This design was run with a modified .lib file in place of the original IHP SG13G2 PDK's. Gate delays, capacitances and power were changed (see the excerpt below), so these are not the results of the original IHP SG13G2. The PDK's .lef, .gds and wire RC files are unchanged.

## src/rtl/adxl_frame_sched.sv

```systemverilog
// rtl/adxl_frame_sched.sv - ADXL345 link sequencer: SPI config/sample reads, UART frame out
// Frame on UART: SYNC, DATAX0..DATAZ1, 8-bit wrap-around sum of the six data bytes.
module adxl_frame_sched #(
  parameter int unsigned CLKS_PER_SAMPLE = 500000,
  parameter logic [7:0]  SYNC_BYTE       = 8'hCC,
  parameter logic [15:0] CFG0_WORD       = 16'h2D08,
  parameter logic [15:0] CFG1_WORD       = 16'h310B,
  parameter logic [5:0]  DATA_BASE       = 6'h32
) (
  input  logic        i_Clock,
  input  logic        i_Reset,
  input  logic        i_enable,
  output logic        o_spi_go,
  output logic        o_spi_read,
  output logic [15:0] o_spi_word,
  input  logic        i_spi_busy,
  input  logic [7:0]  i_spi_rdata,
  output logic        o_uart_start,
  output logic [7:0]  o_uart_data,
  input  logic        i_uart_busy,
  output logic        o_frame_done,
  output logic        o_overrun,
  output logic        o_cfg_done
);

  localparam int unsigned TW = (CLKS_PER_SAMPLE > 2) ? $clog2(CLKS_PER_SAMPLE) : 1;
  localparam logic [TW-1:0] TIMER_LAST = TW'(CLKS_PER_SAMPLE - 1);

  typedef enum logic [3:0] {
    CFG0, CFG0_W, CFG1, CFG1_W, IDLE, RD, RD_W,
    TX_SYNC, TX_SYNC_W, TX_D, TX_D_W, TX_SUM, TX_SUM_W
  } state_t;

  state_t      state_q;
  logic [TW-1:0] timer_q, timer_d;
  logic        tick;
  logic [2:0]  idx_q;
  logic [7:0]  data_q [6];
  logic [7:0]  sum_q;
  logic        seen_q;
  logic        spi_go_q, spi_read_q, uart_start_q, frame_done_q, overrun_q, cfg_done_q;
  logic [15:0] spi_word_q;
  logic [7:0]  uart_data_q;
  logic        spi_done, uart_done;

  always_comb begin
    tick    = (timer_q == TIMER_LAST);
    timer_d = tick ? '0 : timer_q + 1'b1;
  end

  always_ff @(posedge i_Clock or posedge i_Reset) begin
    if (i_Reset) timer_q <= '0;
    else         timer_q <= timer_d;
  end

  // seen_q is shared: SPI and UART phases never overlap
  assign spi_done  = seen_q & ~i_spi_busy;
  assign uart_done = seen_q & ~i_uart_busy;

  function automatic logic [15:0] rd_word(input logic [2:0] k);
    logic [5:0] a;
    a = DATA_BASE + {3'b000, k};
    return {2'b10, a, 8'h00};
  endfunction

  always_ff @(posedge i_Clock or posedge i_Reset) begin
    if (i_Reset) begin
      state_q      <= CFG0;
      idx_q        <= '0;
      sum_q        <= '0;
      seen_q       <= 1'b0;
      spi_go_q     <= 1'b0;
      spi_read_q   <= 1'b0;
      spi_word_q   <= '0;
      uart_start_q <= 1'b0;
      uart_data_q  <= '0;
      frame_done_q <= 1'b0;
      overrun_q    <= 1'b0;
      cfg_done_q   <= 1'b0;
      for (int i = 0; i < 6; i++) data_q[i] <= '0;
    end else begin
      spi_go_q     <= 1'b0;
      uart_start_q <= 1'b0;
      frame_done_q <= 1'b0;
      if (tick && state_q != IDLE) overrun_q <= 1'b1;
      case (state_q)
        CFG0: if (!i_spi_busy) begin
          spi_go_q   <= 1'b1;
          spi_read_q <= 1'b0;
          spi_word_q <= CFG0_WORD;
          seen_q     <= 1'b0;
          state_q    <= CFG0_W;
        end
        CFG0_W: begin
          if (i_spi_busy) seen_q <= 1'b1;
          if (spi_done) state_q <= CFG1;
        end
        CFG1: if (!i_spi_busy) begin
          spi_go_q   <= 1'b1;
          spi_read_q <= 1'b0;
          spi_word_q <= CFG1_WORD;
          seen_q     <= 1'b0;
          state_q    <= CFG1_W;
        end
        CFG1_W: begin
          if (i_spi_busy) seen_q <= 1'b1;
          if (spi_done) begin
            cfg_done_q <= 1'b1;
            state_q    <= IDLE;
          end
        end
        // first read goes out straight from IDLE so the tick-to-go latency is one cycle
        IDLE: if (tick && i_enable) begin
          idx_q <= '0;
          if (!i_spi_busy) begin
            spi_go_q   <= 1'b1;
            spi_read_q <= 1'b1;
            spi_word_q <= rd_word(3'd0);
            seen_q     <= 1'b0;
            state_q    <= RD_W;
          end else begin
            state_q <= RD;
          end
        end
        RD: if (!i_spi_busy) begin
          spi_go_q   <= 1'b1;
          spi_read_q <= 1'b1;
          spi_word_q <= rd_word(idx_q);
          seen_q     <= 1'b0;
          state_q    <= RD_W;
        end
        RD_W: begin
          if (i_spi_busy) seen_q <= 1'b1;
          if (spi_done) begin
            data_q[idx_q] <= i_spi_rdata;
            sum_q         <= sum_q + i_spi_rdata;
            if (idx_q == 3'd5) begin
              idx_q   <= '0;
              state_q <= TX_SYNC;
            end else begin
              idx_q   <= idx_q + 3'd1;
              state_q <= RD;
            end
          end
        end
        TX_SYNC: if (!i_uart_busy) begin
          uart_start_q <= 1'b1;
          uart_data_q  <= SYNC_BYTE;
          seen_q       <= 1'b0;
          state_q      <= TX_SYNC_W;
        end
        TX_SYNC_W: begin
          if (i_uart_busy) seen_q <= 1'b1;
          if (uart_done) state_q <= TX_D;
        end
        TX_D: if (!i_uart_busy) begin
          uart_start_q <= 1'b1;
          uart_data_q  <= data_q[idx_q];
          seen_q       <= 1'b0;
          state_q      <= TX_D_W;
        end
        TX_D_W: begin
          if (i_uart_busy) seen_q <= 1'b1;
          if (uart_done) begin
            if (idx_q == 3'd5) begin
              state_q <= TX_SUM;
            end else begin
              idx_q   <= idx_q + 3'd1;
              state_q <= TX_D;
            end
          end
        end
        TX_SUM: if (!i_uart_busy) begin
          uart_start_q <= 1'b1;
          uart_data_q  <= sum_q;
          seen_q       <= 1'b0;
          state_q      <= TX_SUM_W;
        end
        TX_SUM_W: begin
          if (i_uart_busy) seen_q <= 1'b1;
          if (uart_done) begin
            frame_done_q <= 1'b1;
            sum_q        <= '0;
            state_q      <= IDLE;
          end
        end
        default: state_q <= CFG0;
      endcase
    end
  end

  assign o_spi_go     = spi_go_q;
  assign o_spi_read   = spi_read_q;
  assign o_spi_word   = spi_word_q;
  assign o_uart_start = uart_start_q;
  assign o_uart_data  = uart_data_q;
  assign o_frame_done = frame_done_q;
  assign o_overrun    = overrun_q;
  assign o_cfg_done   = cfg_done_q;

endmodule

```

## config.mk

```make
export PLATFORM = ihp-sg13g2
export DESIGN_NAME = adxl_frame_sched
export DESIGN_NICKNAME = d
export VERILOG_FILES = /design/src/rtl/adxl_frame_sched.sv
export SDC_FILE = /design/constraint.sdc
export NUM_CORES = 1
export LEC_CHECK = 0
export BUFFER_PORTS_ARGS = -buffer_cell sg13g2_buf_2
export CORE_MARGIN = 35
export CORE_UTILIZATION = 50
export DETAILED_ROUTE_END_ITERATION = 8
export GPL_ROUTABILITY_DRIVEN = 0
export LIB_FILES = /design/modified/sg13g2_stdcell_typ_1p20V_25C.lib
export PLACE_DENSITY_LB_ADDON = 0.3
export SLEW_MARGIN = 20
export SYNTH_ARGS = -nofsm -noshare
export SYNTH_HDL_FRONTEND = slang
export SYNTH_SLANG_ARGS = --single-unit
```

## constraint.sdc

```tcl
create_clock -name i_Clock -period 5 [get_ports i_Clock]
set_input_delay 1 -clock i_Clock [delete_from_list [all_inputs] [get_ports i_Clock]]
set_output_delay 1 -clock i_Clock [all_outputs]
set_load 0.01 [all_outputs]
```

## ihp-sg13g2_excerpts/config.mk

```make
# Excerpt of ihp-sg13g2/config.mk
# The design's config.mk overrides what is set with ?=.
export DONT_USE_CELLS += \
sg13g2_lgcp_1 \
sg13g2_sighold \
sg13g2_slgcp_1 \
sg13g2_dfrbp_2
export CORE_MARGIN ?= 17.5
export PLACE_DENSITY ?= 0.65
export MIN_ROUTING_LAYER    ?= Metal2
export MAX_ROUTING_LAYER    ?= Metal5
```

## ihp-sg13g2_excerpts/tech.lef

```lef
# Excerpt of ihp-sg13g2/lef/sg13g2_tech.lef
LAYER Metal1
  TYPE ROUTING ;
  DIRECTION HORIZONTAL ;
  PITCH 0.42 ;
  WIDTH 0.16 ;
END Metal1
LAYER Metal2
  TYPE ROUTING ;
  DIRECTION VERTICAL ;
  PITCH 0.48 ;
  WIDTH 0.20 ;
END Metal2
LAYER Metal3
  TYPE ROUTING ;
  DIRECTION HORIZONTAL ;
  PITCH 0.42 ;
  WIDTH 0.20 ;
END Metal3
LAYER Metal4
  TYPE ROUTING ;
  DIRECTION VERTICAL ;
  PITCH 0.48 ;
  WIDTH 0.20 ;
END Metal4
LAYER Metal5
  TYPE ROUTING ;
  DIRECTION HORIZONTAL ;
  PITCH 0.42 ;
  WIDTH 0.20 ;
END Metal5
# Excerpt of ihp-sg13g2/lef/sg13g2_stdcell.lef
SITE CoreSite
  CLASS CORE ;
  SIZE 0.48 BY 3.78 ;
END CoreSite
```

## ihp-sg13g2_excerpts/setRC.tcl

```tcl
# Excerpt of ihp-sg13g2/setRC.tcl
# kohm/um and pF/um, for estimates until the routed wires are extracted.
set_layer_rc -layer Metal2 -resistance 2.53519E-03 -capacitance 1.69121E-04
set_layer_rc -layer Metal3 -resistance 1.54329E-03 -capacitance 1.82832E-04
set_layer_rc -layer Metal4 -resistance 6.31424E-04 -capacitance 1.66454E-04
set_layer_rc -layer Metal5 -resistance 6.84051E-04 -capacitance 8.57431E-05
set_wire_rc -signal -resistance 2.07259E-03 -capacitance 1.73072E-04
set_wire_rc -clock -resistance 2.48603E-03 -capacitance 1.44812E-04
```

## ihp-sg13g2_excerpts/modified/cells.lib

```liberty
/* modified .lib (not the original values) */
/* An excerpt, not the whole library; the values are the modified ones that the flow read. It holds,
   for a selection of cell families, the type with the most instances after synthesis of run 1. It
   also covers part of the worst setup path after layout of run 1. Delay tables are given for some
   arcs of that path, cut to the rows and columns near its slews and loads. Of an arc's conditions,
   only those that set its delay on the path are kept. Further tables are examples, with their first
   few index points only. Other cells, attributes and tables are omitted. */
/* /design/modified/sg13g2_stdcell_typ_1p20V_25C.lib (modified) */
library (sg13g2_stdcell_typ_1p20V_25C) {
  delay_model : table_lookup;
  capacitive_load_unit (1,pf);
  leakage_power_unit : "1pW";
  time_unit : "1ns";
  voltage_unit : "1V";
  nom_voltage : 1.2;
  power_lut_template (POWER_7x7ds1) {
    variable_1 : input_transition_time;
    variable_2 : total_output_net_capacitance;
  }
  lu_table_template (TIMING_DELAY_7x7ds1) {
    variable_1 : input_net_transition;
    variable_2 : total_output_net_capacitance;
  }
  power_lut_template (passive_POWER_7x1ds1) {
    variable_1 : input_transition_time;
  }
  cell (sg13g2_a21oi_1) {
    area : 9.072;
    cell_leakage_power : 69.831;
    pin (Y) {
      direction : "output";
      function : "!((A1*A2)+B1)";
      max_capacitance : 0.3;
      timing () {
        related_pin : "A1";
        timing_sense : negative_unate;
        timing_type : combinational;
        cell_rise (TIMING_DELAY_7x7ds1) {
          index_1 ("0.0186, 0.0966");
          index_2 ("0.001, 0.0234");
          values ( \
            "0.0351826, 0.134027", \
            "0.0544859, 0.158371" \
          );
        }
      }
    }
    pin (A1) {
      direction : "input";
      capacitance : 0.00277281;
      rise_capacitance : 0.00274705;
      fall_capacitance : 0.00279857;
    }
    pin (A2) {
      direction : "input";
      capacitance : 0.00280553;
      rise_capacitance : 0.00284815;
      fall_capacitance : 0.00276291;
    }
    pin (B1) {
      direction : "input";
      capacitance : 0.00264803;
      rise_capacitance : 0.0027129;
      fall_capacitance : 0.00258317;
    }
  }
  cell (sg13g2_and2_1) {
    area : 9.072;
    cell_leakage_power : 86.6943;
    pin (X) {
      direction : "output";
      function : "(A*B)";
      max_capacitance : 0.3;
      timing () {
        related_pin : "A";
        timing_sense : positive_unate;
        timing_type : combinational;
        cell_rise (TIMING_DELAY_7x7ds1) {
          index_1 ("0.0186, 0.0966");
          index_2 ("0.001, 0.0234");
          values ( \
            "0.0510491, 0.104013", \
            "0.0758351, 0.129549" \
          );
        }
      }
    }
    pin (A) {
      direction : "input";
      capacitance : 0.00254256;
      rise_capacitance : 0.00254437;
      fall_capacitance : 0.00254074;
    }
    pin (B) {
      direction : "input";
      capacitance : 0.00253612;
      rise_capacitance : 0.0025895;
      fall_capacitance : 0.00248274;
    }
  }
  cell (sg13g2_buf_1) {
    area : 7.2576;
    cell_leakage_power : 99.2853;
    pin (X) {
      direction : "output";
      function : "A";
      max_capacitance : 0.3;
      timing () {
        related_pin : "A";
        timing_sense : positive_unate;
        timing_type : combinational;
        cell_fall (TIMING_DELAY_7x7ds1) {
          index_1 ("0.174, 0.3294");
          index_2 ("0.0234, 0.039");
          values ( \
            "0.220676, 0.268005", \
            "0.262695, 0.309895" \
          );
        }
      }
    }
    pin (A) {
      direction : "input";
      capacitance : 0.00224076;
      rise_capacitance : 0.0022698;
      fall_capacitance : 0.00221171;
    }
  }
  cell (sg13g2_dfrbpq_1) {
    area : 48.9888;
    cell_leakage_power : 326.73;
    pin (Q) {
      direction : "output";
      function : "IQ";
      max_capacitance : 0.3;
      timing () {
        related_pin : "CLK";
        timing_sense : non_unate;
        timing_type : rising_edge;
        cell_rise (TIMING_DELAY_7x7ds1) {
          index_1 ("0.0186, 0.0966");
          index_2 ("0.001, 0.0234, 0.039");
          values ( \
            "0.140681, 0.1994, 0.238385", \
            "0.174495, 0.233732, 0.272821" \
          );
        }
      }
    }
    pin (CLK) {
      direction : "input";
      capacitance : 0.00285277;
      rise_capacitance : 0.00305843;
      fall_capacitance : 0.00261283;
      internal_power () {
        rise_power (passive_POWER_7x1ds1) {
          index_1 ("0.0186, 0.0966, 0.174");
          values ( \
            "0.0141399, 0.0136454, 0.0136792" \
          );
        }
      }
    }
    pin (D) {
      direction : "input";
      capacitance : 0.00146221;
      rise_capacitance : 0.00145182;
      fall_capacitance : 0.00147261;
    }
    pin (RESET_B) {
      direction : "input";
      capacitance : 0.00523926;
      rise_capacitance : 0.00524949;
      fall_capacitance : 0.00523073;
    }
    ff (IQ,IQN) {
      clear : "RESET_B'";
      clocked_on : "CLK";
      next_state : "D";
    }
  }
  cell (sg13g2_inv_1) {
    area : 5.4432;
    cell_leakage_power : 37.1719;
    pin (Y) {
      direction : "output";
      function : "!(A)";
      max_capacitance : 0.3;
      timing () {
        related_pin : "A";
        timing_sense : negative_unate;
        timing_type : combinational;
        cell_rise (TIMING_DELAY_7x7ds1) {
          index_1 ("0.0186, 0.0966");
          index_2 ("0.001, 0.0234, 0.039");
          values ( \
            "0.0283793, 0.117158, 0.176829", \
            "0.0549701, 0.175783, 0.237832" \
          );
        }
      }
    }
    pin (A) {
      direction : "input";
      capacitance : 0.0025807;
      rise_capacitance : 0.00262728;
      fall_capacitance : 0.00253414;
    }
  }
  cell (sg13g2_mux2_1) {
    area : 18.144;
    cell_leakage_power : 128.096;
    pin (X) {
      direction : "output";
      function : "(!S*A0)+(S*A1)";
      max_capacitance : 0.3;
      timing () {
        related_pin : "S";
        timing_sense : negative_unate;
        timing_type : combinational;
        when : "(A0 * !A1)";
        cell_rise (TIMING_DELAY_7x7ds1) {
          index_1 ("0.0966, 0.174");
          index_2 ("0.001, 0.0234, 0.039");
          values ( \
            "0.202454, 0.296764, 0.356192", \
            "0.230619, 0.324894, 0.384215" \
          );
        }
      }
      internal_power () {
        related_pin : "S";
        rise_power (POWER_7x7ds1) {
          index_1 ("0.0186, 0.0966, 0.174");
          index_2 ("0.001, 0.0234");
          values ( \
            "0.0103475, 0.0107814", \
            "0.0102434, 0.0106553", \
            "0.0102078, 0.010539" \
          );
        }
      }
    }
    pin (A0) {
      direction : "input";
      capacitance : 0.00228005;
      rise_capacitance : 0.00231487;
      fall_capacitance : 0.00224523;
    }
    pin (A1) {
      direction : "input";
      capacitance : 0.00236538;
      rise_capacitance : 0.00240006;
      fall_capacitance : 0.0023307;
    }
    pin (S) {
      direction : "input";
      capacitance : 0.00414125;
      rise_capacitance : 0.0041792;
      fall_capacitance : 0.0041033;
    }
  }
  cell (sg13g2_nand2_1) {
    area : 7.2576;
    cell_leakage_power : 48.7474;
    pin (Y) {
      direction : "output";
      function : "!(A*B)";
      max_capacitance : 0.3;
    }
    pin (A) {
      direction : "input";
      capacitance : 0.00251076;
      rise_capacitance : 0.00254705;
      fall_capacitance : 0.00247447;
    }
    pin (B) {
      direction : "input";
      capacitance : 0.00259096;
      rise_capacitance : 0.00269355;
      fall_capacitance : 0.00248837;
    }
  }
  cell (sg13g2_nand3_1) {
    area : 9.072;
    pin (Y) {
      direction : "output";
      function : "!(A*B*C)";
      max_capacitance : 0.3;
      timing () {
        related_pin : "C";
        timing_sense : negative_unate;
        timing_type : combinational;
        cell_fall (TIMING_DELAY_7x7ds1) {
          index_1 ("0.174, 0.3294");
          index_2 ("0.001, 0.0234");
          values ( \
            "0.137847, 0.345253", \
            "0.170084, 0.407692" \
          );
        }
      }
    }
    pin (A) {
      direction : "input";
      capacitance : 0.0025054;
      rise_capacitance : 0.00253669;
      fall_capacitance : 0.00247411;
    }
    pin (B) {
      direction : "input";
      capacitance : 0.00261826;
      rise_capacitance : 0.00270997;
      fall_capacitance : 0.00252654;
    }
    pin (C) {
      direction : "input";
      capacitance : 0.00259188;
      rise_capacitance : 0.00269722;
      fall_capacitance : 0.00248654;
    }
  }
  cell (sg13g2_nor2_1) {
    area : 7.2576;
    cell_leakage_power : 44.7787;
    pin (Y) {
      direction : "output";
      function : "!(A+B)";
      max_capacitance : 0.3;
    }
    pin (A) {
      direction : "input";
      capacitance : 0.00361841;
      rise_capacitance : 0.00358449;
      fall_capacitance : 0.00365232;
    }
    pin (B) {
      direction : "input";
      capacitance : 0.00347368;
      rise_capacitance : 0.0035614;
      fall_capacitance : 0.00338595;
    }
  }
  cell (sg13g2_nor2_2) {
    area : 10.8864;
    pin (Y) {
      direction : "output";
      function : "!(A+B)";
      max_capacitance : 0.3;
      timing () {
        related_pin : "B";
        timing_sense : negative_unate;
        timing_type : combinational;
        cell_rise (TIMING_DELAY_7x7ds1) {
          index_1 ("0.0186, 0.0966, 0.174, 0.3294, 0.6408, 1.263");
          index_2 ("0.001, 0.0234");
          values ( \
            "0.0335458, 0.107263", \
            "0.0557117, 0.143901", \
            "0.0671177, 0.174542", \
            "0.0829358, 0.221397", \
            "0.103704, 0.287842", \
            "0.131048, 0.374188" \
          );
        }
      }
    }
    pin (A) {
      direction : "input";
      capacitance : 0.00690595;
      rise_capacitance : 0.00685154;
      fall_capacitance : 0.00696036;
    }
    pin (B) {
      direction : "input";
      capacitance : 0.00666914;
      rise_capacitance : 0.00684383;
      fall_capacitance : 0.00649444;
    }
  }
  cell (sg13g2_o21ai_1) {
    area : 9.072;
    cell_leakage_power : 122.841;
    pin (Y) {
      direction : "output";
      function : "!((A1+A2)*B1)";
      max_capacitance : 0.3;
      timing () {
        related_pin : "A1";
        timing_sense : negative_unate;
        timing_type : combinational;
        cell_rise (TIMING_DELAY_7x7ds1) {
          index_1 ("0.0186, 0.0966, 0.174");
          index_2 ("0.001, 0.0234, 0.039");
          values ( \
            "0.0775361, 0.259407, 0.383941", \
            "0.110604, 0.296997, 0.42186", \
            "0.132105, 0.329167, 0.454487" \
          );
        }
      }
      internal_power () {
        related_pin : "B1";
        rise_power (POWER_7x7ds1) {
          index_1 ("0.0186, 0.0966, 0.174");
          index_2 ("0.001, 0.0234");
          values ( \
            "0.00210589, 0.0027445", \
            "0.00191518, 0.002451", \
            "0.00209956, 0.00227113" \
          );
        }
      }
    }
    pin (A1) {
      direction : "input";
      capacitance : 0.00276467;
      rise_capacitance : 0.00284063;
      fall_capacitance : 0.00268871;
    }
    pin (A2) {
      direction : "input";
      capacitance : 0.00273929;
      rise_capacitance : 0.00289258;
      fall_capacitance : 0.002586;
    }
    pin (B1) {
      direction : "input";
      capacitance : 0.0026319;
      rise_capacitance : 0.00270569;
      fall_capacitance : 0.0025581;
    }
  }
  cell (sg13g2_or2_1) {
    area : 9.072;
    cell_leakage_power : 130.98;
    pin (X) {
      direction : "output";
      function : "(A+B)";
      max_capacitance : 0.3;
      timing () {
        related_pin : "A";
        timing_sense : positive_unate;
        timing_type : combinational;
        cell_rise (TIMING_DELAY_7x7ds1) {
          index_1 ("0.0186, 0.0966, 0.174");
          index_2 ("0.001, 0.0234, 0.039");
          values ( \
            "0.0580577, 0.126011, 0.170747", \
            "0.0963363, 0.164829, 0.209619", \
            "0.121022, 0.19041, 0.235158" \
          );
        }
      }
    }
    pin (A) {
      direction : "input";
      capacitance : 0.00222187;
      rise_capacitance : 0.00221337;
      fall_capacitance : 0.00223037;
    }
    pin (B) {
      direction : "input";
      capacitance : 0.00206741;
      rise_capacitance : 0.00211406;
      fall_capacitance : 0.00202074;
    }
  }
  cell (sg13g2_tielo) {
    area : 7.2576;
    cell_leakage_power : 40.4936;
    pin (L_LO) {
      direction : "output";
      function : "0";
    }
  }
  cell (sg13g2_xnor2_1) {
    area : 14.5152;
    cell_leakage_power : 171.395;
    pin (Y) {
      direction : "output";
      function : "!(A^B)";
      max_capacitance : 0.3;
      timing () {
        related_pin : "A";
        timing_sense : non_unate;
        timing_type : combinational;
        cell_rise (TIMING_DELAY_7x7ds1) {
          index_1 ("0.0186, 0.0966, 0.174");
          index_2 ("0.001, 0.0234, 0.039");
          values ( \
            "0.0402531, 0.137947, 0.204497", \
            "0.060634, 0.161751, 0.22857", \
            "0.0732949, 0.182312, 0.249708" \
          );
        }
      }
    }
    pin (A) {
      direction : "input";
      capacitance : 0.00500339;
      rise_capacitance : 0.00503293;
      fall_capacitance : 0.00497385;
    }
    pin (B) {
      direction : "input";
      capacitance : 0.0045286;
      rise_capacitance : 0.00454755;
      fall_capacitance : 0.00450964;
    }
  }
}
```

Results with the modified .lib:
# Word level (Yosys, flattened, before mapping)
# Cells that the tools add are included.
[op_classes]
n_addsub = 4
n_lt_le_gt_ge = 2
eq_ne = 34
n_mux = 60
bitwise_logic = 5
n_reduce_logical = 24
[op_table]
columns = ["operator", "n"]
rows = [
  ["2-to-1 mux 16 bit", 5],
  ["2-to-1 mux 8 bit", 8],
  ["case mux 16 bit (4 select lines)", 1],
  ["2-to-1 mux 4 bit", 13],
  ["case mux 4 bit (13 select lines)", 1],
  ["bitwise mux 48 bit", 1],
  ["!= test 2 bit, second input constant", 17],
  ["binary-select mux 8 bit (select 3 bit)", 1],
  ["demux 8 bit (select 3 bit)", 1],
  ["case mux 8 bit (3 select lines)", 1],
  ["== test 4 bit, second input constant", 5],
  ["adder 19 x 1 -> 19 bit, second input constant", 1],
  ["== test 19 bit, second input constant", 1],
  ["2-to-1 mux 19 bit", 1],
  ["== test 4 x 3 -> 1 bit, second input constant", 4],
  ["case mux 8 bit (2 select lines)", 1],
  ["2-to-1 mux 3 bit", 5],
  ["2-to-1 mux 1 bit", 14],
  ["AND reduction 13 bit", 1],
  ["OR reduction 3 bit", 4],
  ["AND reduction 5 bit", 2],
  ["case mux 3 bit (3 select lines)", 1],
  ["nonzero test 3 bit", 3],
  ["adder 8 bit", 1],
  ["other kinds (26)", 36],
]
[word_totals]
ff_bits = 113
inputBits = 13

# Depth between registers and ports, before layout
# Gate-level depths: netlist of run 1.
[logic_depth]
word_depth = 6
mapped_depth = 10
mapped_depth_nobuf = 7

# Least setup slack after synthesis of run 1
# OpenSTA, ideal clock, no wires.
[synth_timing]
path_kind = "input-to-reg"
startpoint = "input port i_spi_busy"
endpoint = "register data_q[1] (netlist name)"
setup_time_ns = 0.114
arrival_time_ns = 2.148
required_time_ns = 4.886
setup_slack_ns = 2.738
stages = 6
path_buffers = 2
path_cell_list = "buf_2 > nor2_2 > nand4_1 > buf_2 > nor2_2 > mux2_1"
[synth_via]
elab_chain_len = 3
[synth_lines]
columns = ["element", "line", "rtl"]
rows = [
  ["start: declaration", "16", "input logic i_spi_busy,"],
  ["NOT 1 bit", "57", "assign spi_done = seen_q & ~i_spi_busy;"],
  ["bitwise AND 1 bit", "57", ""],
  ["AND reduction 2 bit (no source line)", "--", ""],
  ["end signal: indexed assignment", "135", "data_q[idx_q] <= i_spi_rdata;"],
  ["end: declaration", "38", "logic [7:0] data_q [6];"],
]
# No other way between the ends.
# A chain may end at the register's enable or synchronous reset.

# Worst setup path after layout of run 1
[layout_timing]
startpoint = "input port i_spi_busy"
endpoint = "register data_q[36] (netlist name)"
# The elaborated chain is that of the path after synthesis.

# The excerpt's cells in the synthesized netlist of run 1
[synth_cell_usage]
columns = ["cell", "n", "area_um2"]
rows = [
  ["dfrbpq_1", 106, 5192.8],
  ["o21ai_1", 58, 526.2],
  ["nand2_1", 53, 384.7],
  ["mux2_1", 52, 943.5],
  ["nor2_1", 36, 261.3],
  ["buf_1", 31, 225.0],
  ["a21oi_1", 26, 235.9],
  ["inv_1", 23, 125.2],
  ["nand3_1", 18, 163.3],
  ["xnor2_1", 15, 217.7],
  ["or2_1", 7, 63.5],
  ["and2_1", 4, 36.3],
  ["nor2_2", 3, 32.7],
  ["tielo", 1, 7.3],
  ["other types (21)", 126, 1501.5],
  ["total", 559, 9916.7],
]

# Worst setup path after layout of run 1, arc by arc
# With extracted wires. A load is pins plus wire; the timer also models wire resistance, so a delay can differ from the table's value at that load.
[layout_path_start]
path_kind = "input-to-reg"
input_arrival_ns = 1.0000
[layout_arcs]
columns = ["cell", "pins", "edges", "wire_delay_in_ns", "in_slew_ns", "fanout", "load_cap_pF", "cell_delay_ns"]
rows = [
  ["buf_2", "A->X", "fall->fall", 0.0001, 0.0002, 2, 0.0111, 0.0890],
  ["nor2_2", "B->Y", "fall->rise", 0.0001, 0.0388, 4, 0.0180, 0.0981],
  ["nand4_1", "D->Y", "rise->fall", 0.0002, 0.1044, 5, 0.0322, 0.4982],
  ["nor2_2", "B->Y", "fall->rise", 0.0009, 0.5151, 4, 0.0175, 0.2170],
  ["nand3_1", "C->Y", "rise->fall", 0.0002, 0.1873, 5, 0.0216, 0.3336],
  ["buf_1", "A->X", "fall->fall", 0.0002, 0.3172, 7, 0.0388, 0.3057],
  ["mux2_1", "S->X", "fall->rise", 0.0006, 0.1717, 1, 0.0029, 0.2377],
]
[layout_path_end]
arrival_time_ns = 2.7817
required_time_ns = 5.3061
setup_slack_ns = 2.5244

Results with the modified .lib:
==> metrics.cfg, run 1 <==
[status]
outcome=finished, violations left
violations=fanout limit

[yosys]
ys_warn_count=1
yosys_register_bits=106
syn_inst=559
synthFlopType=dfrbpq_1
synthMuxAreaShare_pct=9.90
synth-compound-area-share_pct=13.1
yosys.area_share.simple_pct=16.0
syn_area_per_cell_um2=17.7
synth_comb_area_leader=simple AND/OR/NAND/NOR gates
synth-xor-area-share_pct=3.51
seq_area_frac_synth_pct=52.4
synth_cell_types=35
netlist_area_um2=9920

[detailed_routing]
wl_per_cell_um=28.7
wl_metal4_um=551
ant_nets=0
dr_wl_metal3_um=7940
drt_iter0_drc=223
dr.pass1.iters=5
wirelength_um=18000
drc=0
wl_metal2_um=9490
num_vias=4239
vias_per_cell=6.76

[power_and_ir_drop]
switching_share_pct=19.0
seqPwrFrac_pct=54.0
switchingPower_mw=0.652
p_int_mw=2.78
p_clk_share_pct=26.9
leakagePower_nw=403
power_mw=3.43
ir_worst_vdd_mv=2.45
comb_power_share_pct=19.1
cellPowerDensity_nw_per_um2=310

[clock_tree]
htreeDepth=4
post_cts_resized=0
clk_pin_slew_ps=40
cts_buffer_depth=2
clockRootBuffer=buf_8
cts_tree=built
hold_buffers=0
clk_latency_ps=410
cts_made_buffers=17
cts_setup_buffers=0
cts_sinks=106

[global_route]
grt_pass1_vias=4268
grt_max_degree=17
grt_pass1_wl_um=28200
grt.total_usage_pct=5.35
grt_overflow=0
antenna_found_initial=0

[sta]
fin_skew_ps=2.99
setup_violations=0
period_needed_ps=2480
setup-tns-final_ps=0
period_share_pct=49.5
drv_fanout=1
maxSlewViolCount=0
hold_ws_ps=243
rsz0062_at_grt=false
relSlewSlack_pct=72.2
max_freq_mhz=404
final_hold_viol_count=0
tightest_slew_ps=698

[setup_path]
rr_startpoint=state_q[2]$_DFFE_PP0P_
arrival_ps=2780
setup.worst_path.start_class=primary input
ff2ff_setup_slack_ps=2820
crit_required_ps=5310
worstSetupEndpointType=register
reg2regPathDepth=6
criticalPathCategory=primary input to register
r2r-end=data_q[36]$_DFFE_PP0P_
worstPathMaxFanout=7

[final_layout]
stdcell_count=627
fillCellCount=999
antenna_cells=0
final_util_pct=57.8
finalNetCount=636
mostFrequentLayoutCell=dfrbpq_1
drive_gt1_share_pct=10.5
syn_to_final_growth_pct=11.5
final_cell_mix=dfrbpq_1, o21ai_1, nand2_1, mux2_1, buf_1

[floorplanning]
num_rows=36
coreArea_um2=19100
nWellTaps=0
start_util_pct=51.8
dieArea_um2=44500
pin_count=43
dieHeight_um=211
die_w_um=211

[placed_design]
io_buffers=36
placed_cells=604
post-dp-hpwl_um=13600

[worst_hold_path]
hp-class=register to register
hold_start=timer_q[3]$_DFF_PP0_
whs_path_depth=1
whs_endpoint=timer_q[3]$_DFF_PP0_

[flow_run]
drv_cap=0

logic make-up (layout without fill, tap and decap cells):
group,after synthesis,after routing
AOI/OAI and AO/OA,127,127
buffers and inverters,68,131
DFF,106,106
muxes,53,53
xor gates and xnor gates,24,24
other,1,6
and+or+nand+nor,180,180
power groups by stage:
stage | sequential, mW | combinational (mW) | clock, mW
3_5_place_dp | 1.88 | 0.651 | 0
3_3_place_gp | 1.87 | 0.640 | 0
5_1_grt | 1.87 | 0.723 | 0.966
4_1_cts | 1.86 | 0.656 | 0.936
6_report | 1.85 | 0.655 | 0.924
2_1_floorplan | 1.85 | 0.498 | 0
layer usage:
metal	up-vias	GRT usage (%)	share of wire, %
Metal1	2159	-	-
Metal4	0	0.0769	3.1
Metal3	110	8.56	44
Metal2	1970	13.2	53
Metal5	-	0	0
stage by stage:
step	area, um^2	setup WS (ps)
after floorplan	9950	1290
after global placement	10300	2160
after detailed placement	10300	2120
after CTS	11100	2550
after global routing	11100	2380
final	11100	2520
synthesized netlist by cell type, types with 7 or more instances:
master	number	area (um^2)
buf_1	31	225
nand4_1	7	76.2
nand3_1	18	163
a22oi_1	21	228
inv_1	23	125
buf_2	9	81.6
nand2b_1	9	81.6
nor2b_1	13	118
o21ai_1	58	526
mux2_1	52	943
dfrbpq_1	106	5190
a221oi_1	14	203
xnor2_1	15	218
nor3_1	7	63.5
a21o_1	7	88.9
a21oi_1	26	236
nor2_1	36	261
nand2_1	53	385
or2_1	7	63.5
xor2_1	9	131
worst max path at each step:
| stage | start | endpoint | slack (ps) | cells after the start |
|---|---|---|---|---|
| after floorplan | i_Reset | data_q[0]$_DFFE_PP0P_ | 1290 | 1 |
| after global placement | i_spi_busy | data_q[36]$_DFFE_PP0P_ | 2160 | 7 |
| after detailed placement | i_spi_busy | data_q[36]$_DFFE_PP0P_ | 2120 | 7 |
| after CTS | i_spi_busy | data_q[36]$_DFFE_PP0P_ | 2550 | 7 |
| after global routing | i_spi_busy | data_q[32]$_DFFE_PP0P_ | 2380 | 7 |
| final | i_spi_busy | data_q[36]$_DFFE_PP0P_ | 2520 | 7 |
state kept, by name, summed over array words and instances, names as in the netlist, 3 cells and up:
register     flops
data_q          48
o_uart_data      8
idx_q            3
timer_q         19
state_q          4
sum_q            8
o_spi_word       9
area by class of cell:
type	count	area [um^2]	share of cell area (%)
Sequential cell	106	5190	46.9
Multi-Input combinational cell	384	4210	38.1
Clock buffer	23	804	7.27
Timing Repair Buffer	85	682	6.17
Inverter	23	125	1.13
Tie cell	6	43.5	0.394
worst max-delay path, cell delays in order:
cell	delay [ps]
buf_2	90
nor2_2	100
nand4_1	500
nor2_2	220
nand3_1	330
buf_1	310
mux2_1	240
(Power assumes the default switching activity.)
==> inputs of run 2 (changes only) <==
Clock period 5 ns to 2.2 ns, I/O delays scaled along.
Results with the modified .lib:
==> run 2 against run 1 <==
Against the previous run:
- the run still ends with fanout limit unresolved
- final cell count grew 1.8%
- sequential power grew 130%
- die area unchanged
- critical endpoint is now o_spi_word[12]$_DFFE_PP0P_
==> metrics.cfg, run 2 (same netlist as run 1, synthesis figures left out) <==
[sta]
max_freq_mhz=542
period_share_pct=83.8
setup_violations=0  ; unchanged
setup-tns-final_ps=0  ; unchanged
fin_skew_ps=8.14  ; +5.15 ps
drv_fanout=1  ; unchanged
setup_ws_ps=355  ; -2170 ps
relSlewSlack_pct=80.8  ; +8.7 points
period_needed_ps=1840
final_hold_viol_count=0  ; unchanged
tightest_slew_ps=481  ; -217 ps
rsz0062_at_grt=false
maxSlewViolCount=0  ; unchanged

[placed_design]
io_buffers=36  ; unchanged
placed_cells=615  ; +1.8%
post-dp-hpwl_um=14200  ; +4.3%
dp_worst_setup_slack_ps=271  ; -1850 ps
placed_area_um2=10400  ; +0.96%

[clock_tree]
cts_sinks=106  ; unchanged
clk_pin_slew_ps=40  ; about the same
clockRootBuffer=buf_8
hold_buffers=0  ; unchanged
cts_tree=built
cts_buffer_depth=2  ; unchanged
htreeDepth=4  ; unchanged
cts_made_buffers=17  ; unchanged
clk_latency_ps=420  ; about the same
post_cts_resized=0  ; unchanged
cts_setup_buffers=0  ; unchanged

[status]
outcome=finished, violations left
violations=fanout limit

[global_route]
grt_max_degree=17  ; unchanged
use_metal4_pct=0  ; -0.077 points
use_metal3_pct=9.15  ; +0.59 points
antenna_found_initial=0  ; unchanged
grt_pass1_wl_um=29100  ; +3.1%
grtUsagemetal2_pct=13.4  ; +0.22 points
top_usage_layer=Metal2
grt.total_usage_pct=5.55  ; +0.20 points
grt_overflow=0  ; unchanged
grt_pass1_vias=4398  ; +3.0%

[power_and_ir_drop]
leakagePower_nw=399  ; -0.97%
cellPowerDensity_nw_per_um2=703  ; +130%
power_mw=7.84  ; +130%
ir_worst_vdd_mv=14.2  ; +480%

[floorplanning]
start_util_pct=51.8  ; unchanged
coreArea_um2=19100  ; unchanged
nWellTaps=0  ; unchanged
dieHeight_um=211  ; unchanged
dieArea_um2=44500  ; unchanged
die_w_um=211  ; unchanged
num_rows=36  ; unchanged
pin_count=43  ; unchanged

[detailed_routing]
wl_per_cell_um=28.8  ; +0.52%
drc=0  ; unchanged
ant_nets=0  ; unchanged
drt_iter0_drc=238  ; +6.7%
num_vias=4297  ; +1.4%
wirelength_um=18400  ; +2.3%
vias_per_cell=6.74  ; -0.38%
dr.pass1.iters=5  ; unchanged

[setup_path]
crit_required_ps=2510  ; -2800 ps
arrival_ps=2150  ; -630 ps
cpPeakStageDelay_ps=380  ; -120 ps
worstSetupEndpointType=register
worstPathMaxFanout=6  ; -1
slowest_stage=nand4_1
crit_chain=nor4_1 > nand4_1 > nor4_2 > nor2_1 > or3_1 > o21ai_1 > nand2b_1
criticalPathCategory=register to register
setup.worst_path.start_class=register

[final_layout]
mostFrequentLayoutCell=dfrbpq_1
fillCellCount=1007  ; +0.80%
design_area_um2=11200  ; +0.89%
finalNetCount=647  ; +1.7%
antenna_cells=0  ; unchanged
regArea_um2=5190  ; unchanged
drive_gt1_share_pct=11.4  ; +0.92 points
syn_to_final_growth_pct=12.5
multi_input_area_um2=4210  ; unchanged
stdcell_count=638  ; +1.8%
final_cell_mix=dfrbpq_1, o21ai_1, buf_1, nand2_1, mux2_1
largest_register=data_q
largest_register_ffs=48  ; unchanged

[flow_run]
drv_cap=0  ; unchanged

[worst_hold_path]
hp-class=register to register

run 2: routing by layer:
layer | routed length, um | up-vias
Metal5 | 1 | -
Metal4 | 484 | 2
Metal3 | 8320 | 93
Metal2 | 9590 | 2017
Metal1 | - | 2185
run 2: final cells by class:
| class | instances | area share (%) |
|---|---|---|
| Tie cell | 6 | 0.390 |
| Timing Repair Buffer | 96 | 6.98 |
| Sequential cell | 106 | 46.5 |
| Inverter | 23 | 1.14 |
| Clock buffer | 23 | 7.20 |
| Multi-Input combinational cell | 384 | 37.8 |
run 2: worst paths after layout:
kind | startpoint | to | slack [ps] | depth (start not counted)
max | timer_q[5]$_DFF_PP0_ | o_spi_word[12]$_DFFE_PP0P_ | 360 | 7
min | timer_q[3]$_DFF_PP0_ | timer_q[3]$_DFF_PP0_ | 250 | 1
max reg2reg | timer_q[5]$_DFF_PP0_ | o_spi_word[12]$_DFFE_PP0P_ | 360 | 7
min reg2reg | timer_q[3]$_DFF_PP0_ | timer_q[3]$_DFF_PP0_ | 250 | 1
max in group asynchronous | i_Reset | timer_q[8]$_DFF_PP0_ | 1170 | 4
min in group asynchronous | i_Reset | o_uart_data[3]$_DFFE_PP0P_ | 370 | 2
run 2: power by group:
group | internal, mW | switching, mW
clock | 1.55 | 0.569
sequential | 4.02 | 0.186
combinational | 0.765 | 0.751
total | 6.34 | 1.51
run 2: worst max-delay path: cells and delay by family, from the launching register on:
kind,cells,cell delay [ps]
DFF,1,200
and+or+nand+nor,6,1440
AOI/OAI and AO/OA,1,110
run 2: through the flow:
stage	hold slack [ps]	util, %
after CTS	244	58.3
after global routing	259	58.3
after floorplan	220	-
after detailed placement	231	54.1
after global placement	228	54.1
final	247	58.3
==> inputs of run 3 (changes only) <==
Settings changed: ABC_AREA set to 1.
Clock period 2.2 ns to 1.81 ns, I/O delays scaled along.
Results with the modified .lib:
==> run 3 against run 2 <==
Against the previous run:
- the flow still finishes with violations (fanout limit)
- sequential share of layout area rose by 3.5 points
- critical path depth rose by 1
- clock power fell by 27%
- hold slack got worse by 170 ps
- power rose by 9.4%
- cell area fell by 7.0%
- critical path type unchanged
- largest cell class unchanged
==> metrics.cfg, run 3 <==
[yosys]
synthFlopType=dfrbpq_1
netlist_area_um2=9480  ; -4.4%
seq_area_frac_synth_pct=54.8  ; +2.4 points
syn_inst=586  ; +4.8%
ys_warn_count=1  ; unchanged
syn_area_per_cell_um2=16.2  ; -8.8%
synth_cell_types=38  ; +8.6%
yosysTopAreaCellShare_pct=54.8  ; +2.4 points
synth_area_leaders=dfrbpq_1, a21oi_1, nor2_1, inv_1, a22oi_1
synth_most_common_cell=dfrbpq_1
yosys_register_bits=106  ; unchanged
ys_top_cells_by_count=dfrbpq_1, a21oi_1, nor2_1, inv_1, a22oi_1
yosysTopAreaCell=dfrbpq_1

[global_route]
grt_pass1_wl_um=26800  ; -8.0%
grt_max_degree=17  ; unchanged
grt_pass1_vias=4246  ; -3.5%
antenna_found_initial=0  ; unchanged
grt_overflow=0  ; unchanged
grt.total_usage_pct=5.32  ; -0.23 points

[status]
violations=fanout limit
outcome=finished, violations left

[placed_design]
io_buffers=36  ; unchanged
placed_area_um2=9930  ; -4.1%
post-dp-hpwl_um=13300  ; -6.0%

[clock_tree]
clk_pin_slew_ps=50  ; about the same
clockRootBuffer=buf_4
cts_made_buffers=17  ; unchanged
post_cts_resized=0  ; unchanged
cts_sinks=106  ; unchanged
hold_buffers=0  ; unchanged
cts_tree=built
htreeDepth=4  ; unchanged
cts_setup_buffers=0  ; unchanged
cts_buffer_depth=2  ; unchanged
clk_latency_ps=480  ; +60 ps

[sta]
rsz0062_at_grt=false
max_freq_mhz=638  ; +18%
setup_violations=0  ; unchanged
relSlewSlack_pct=84.1  ; +3.3 points
final_hold_viol_count=0  ; unchanged
fin_skew_ps=7.26  ; -0.877 ps
tightest_slew_ps=398  ; -82.9 ps
hold_ws_ps=75.7  ; -171 ps
period_needed_ps=1570  ; -276 ps
setup-tns-final_ps=0  ; unchanged
drv_fanout=1  ; unchanged
period_share_pct=86.7  ; +2.8 points
maxSlewViolCount=0  ; unchanged

[power_and_ir_drop]
ir_worst_vdd_mv=6.53  ; -54%
leakagePower_nw=375  ; -6.0%
cellPowerDensity_nw_per_um2=826  ; +18%

[setup_path]
arrival_ps=1930  ; -220 ps
cp_common_cell=nor2_1
crit_required_ps=2170  ; -340 ps
rr_startpoint=idx_q[1]$_DFFE_PP0P_
endpoint=data_q[28]$_DFFE_PP0P_
crit_chain=inv_2 > nor2_2 > inv_1 > nor2_1 > and2_1 > buf_1 > nor2_1 > a21oi_1
setup.worst_path.start_class=register
worstSetupEndpointType=register
criticalPathCategory=register to register
ff2ff_setup_slack_ps=240  ; -110 ps
path_delay_family=simple AND/OR/NAND/NOR gates
reg2regPathDepth=8  ; +1
slowest_stage=nor2_1
critPathBufInv=3  ; +3
cpPeakStageDelay_ps=280  ; -100 ps
path_depth=8  ; +1
worstSetupStartpoint=idx_q[1]$_DFFE_PP0P_
worstPathMaxFanout=7  ; +1
r2r-end=data_q[28]$_DFFE_PP0P_

[detailed_routing]
vias_per_cell=6.20  ; -7.9%
drt_iter0_drc=184  ; -23%
dr_wl_metal3_um=7760  ; -6.7%
wirelength_um=16700  ; -9.3%
dr.pass1.iters=4  ; -1
wl_per_cell_um=24.9  ; -14%
wl_metal4_um=506  ; +4.5%
num_vias=4149  ; -3.4%
ant_nets=0  ; unchanged
wl_metal2_um=8390  ; -13%
drc=0  ; unchanged

[floorplanning]
num_rows=35  ; -2.8%
start_util_pct=52.2  ; +0.38 points
nWellTaps=0  ; unchanged
dieHeight_um=208  ; -1.5%
coreArea_um2=18200  ; -5.1%
pin_count=43  ; unchanged
die_w_um=208  ; -1.5%
dieArea_um2=43100  ; -3.0%

[final_layout]
final_cell_mix=dfrbpq_1, a21oi_1, nor2_1, inv_1, buf_2
fillCellCount=991  ; -1.6%
design_area_um2=10400  ; -7.0%
largest_register=data_q
drive_gt1_share_pct=16.9  ; +5.4 points
mostFrequentLayoutCell=dfrbpq_1
largest_register_ffs=48  ; unchanged
finalNetCount=678  ; +4.8%
syn_to_final_growth_pct=9.49
antenna_cells=0  ; unchanged

[flow_run]
drv_cap=0  ; unchanged

[worst_hold_path]
hp-class=primary input to register

run 3: cell type report:
cell class | count | area (um^2) | share of cell area [%]
Multi-Input combinational cell | 364 | 3450 | 33.2
Timing Repair Buffer | 79 | 706 | 6.80
Sequential cell | 106 | 5190 | 50.0
Tie cell | 6 | 43.5 | 0.420
Clock buffer | 23 | 446 | 4.30
Inverter | 91 | 546 | 5.26
run 3: logic make-up (layout without fill, tap and decap cells):
family                 count (synthesis)  after routing  synth area share [%]
flip-flops                           106            106                  54.8
multiplexers                           1              1                 0.191
AND/OR/NAND/NOR                      192            192                  17.4
other                                  1              6                0.0766
XOR/XNOR                              18             18                  2.76
AO/OA/AOI/OAI                        153            153                  16.0
buffers and inverters                115            193                  8.80
run 3: how the worst min path moves through the flow:
stage                    startpoint                endpoint  depth (start not counted)
6_report                i_uart_busy  o_uart_start$_DFF_PP0_                          2
3_5_place_dp   timer_q[1]$_DFF_PP0_    timer_q[1]$_DFF_PP0_                          1
5_1_grt                 i_uart_busy  o_uart_start$_DFF_PP0_                          2
3_3_place_gp   timer_q[1]$_DFF_PP0_    timer_q[1]$_DFF_PP0_                          1
2_1_floorplan  timer_q[1]$_DFF_PP0_    timer_q[1]$_DFF_PP0_                          1
4_1_cts                 i_uart_busy  o_uart_start$_DFF_PP0_                          2
run 3: power breakdown:
group / switching (mW) / internal [mW]
sequential: 0.250 / 5.01
combinational: 0.923 / 0.838
clock: 0.560 / 0.991
run 3: routing by layer:
| layer | up-vias | share of wire, % | global-route usage [%] |
|---|---|---|---|
| Metal1 | 2170 | - | - |
| Metal2 | 1895 | 50 | 12.5 |
| Metal3 | 82 | 47 | 9.08 |
| Metal4 | 2 | 3.0 | 0 |
| Metal5 | - | 0.14 | 0 |
run 3: worst reg2reg max path: stages (launching register included):
cell and delay, ps:
dfrbpq_1 240, inv_2 90, nor2_2 140, inv_1 130, nor2_1 280, and2_1 190, buf_1 250, nor2_1 70
a21oi_1 60
run 3: through the flow:
stage          cells  util, %  setup WS, ps  power [mW]
3_3_place_gp     646     54.7           169        7.06
5_1_grt          669     57.2          66.6        8.95
3_5_place_dp     646     54.7           100        7.11
2_1_floorplan    591        -           362        6.57
4_1_cts          669     57.2           228        8.63
6_report         669     57.2           242        8.58
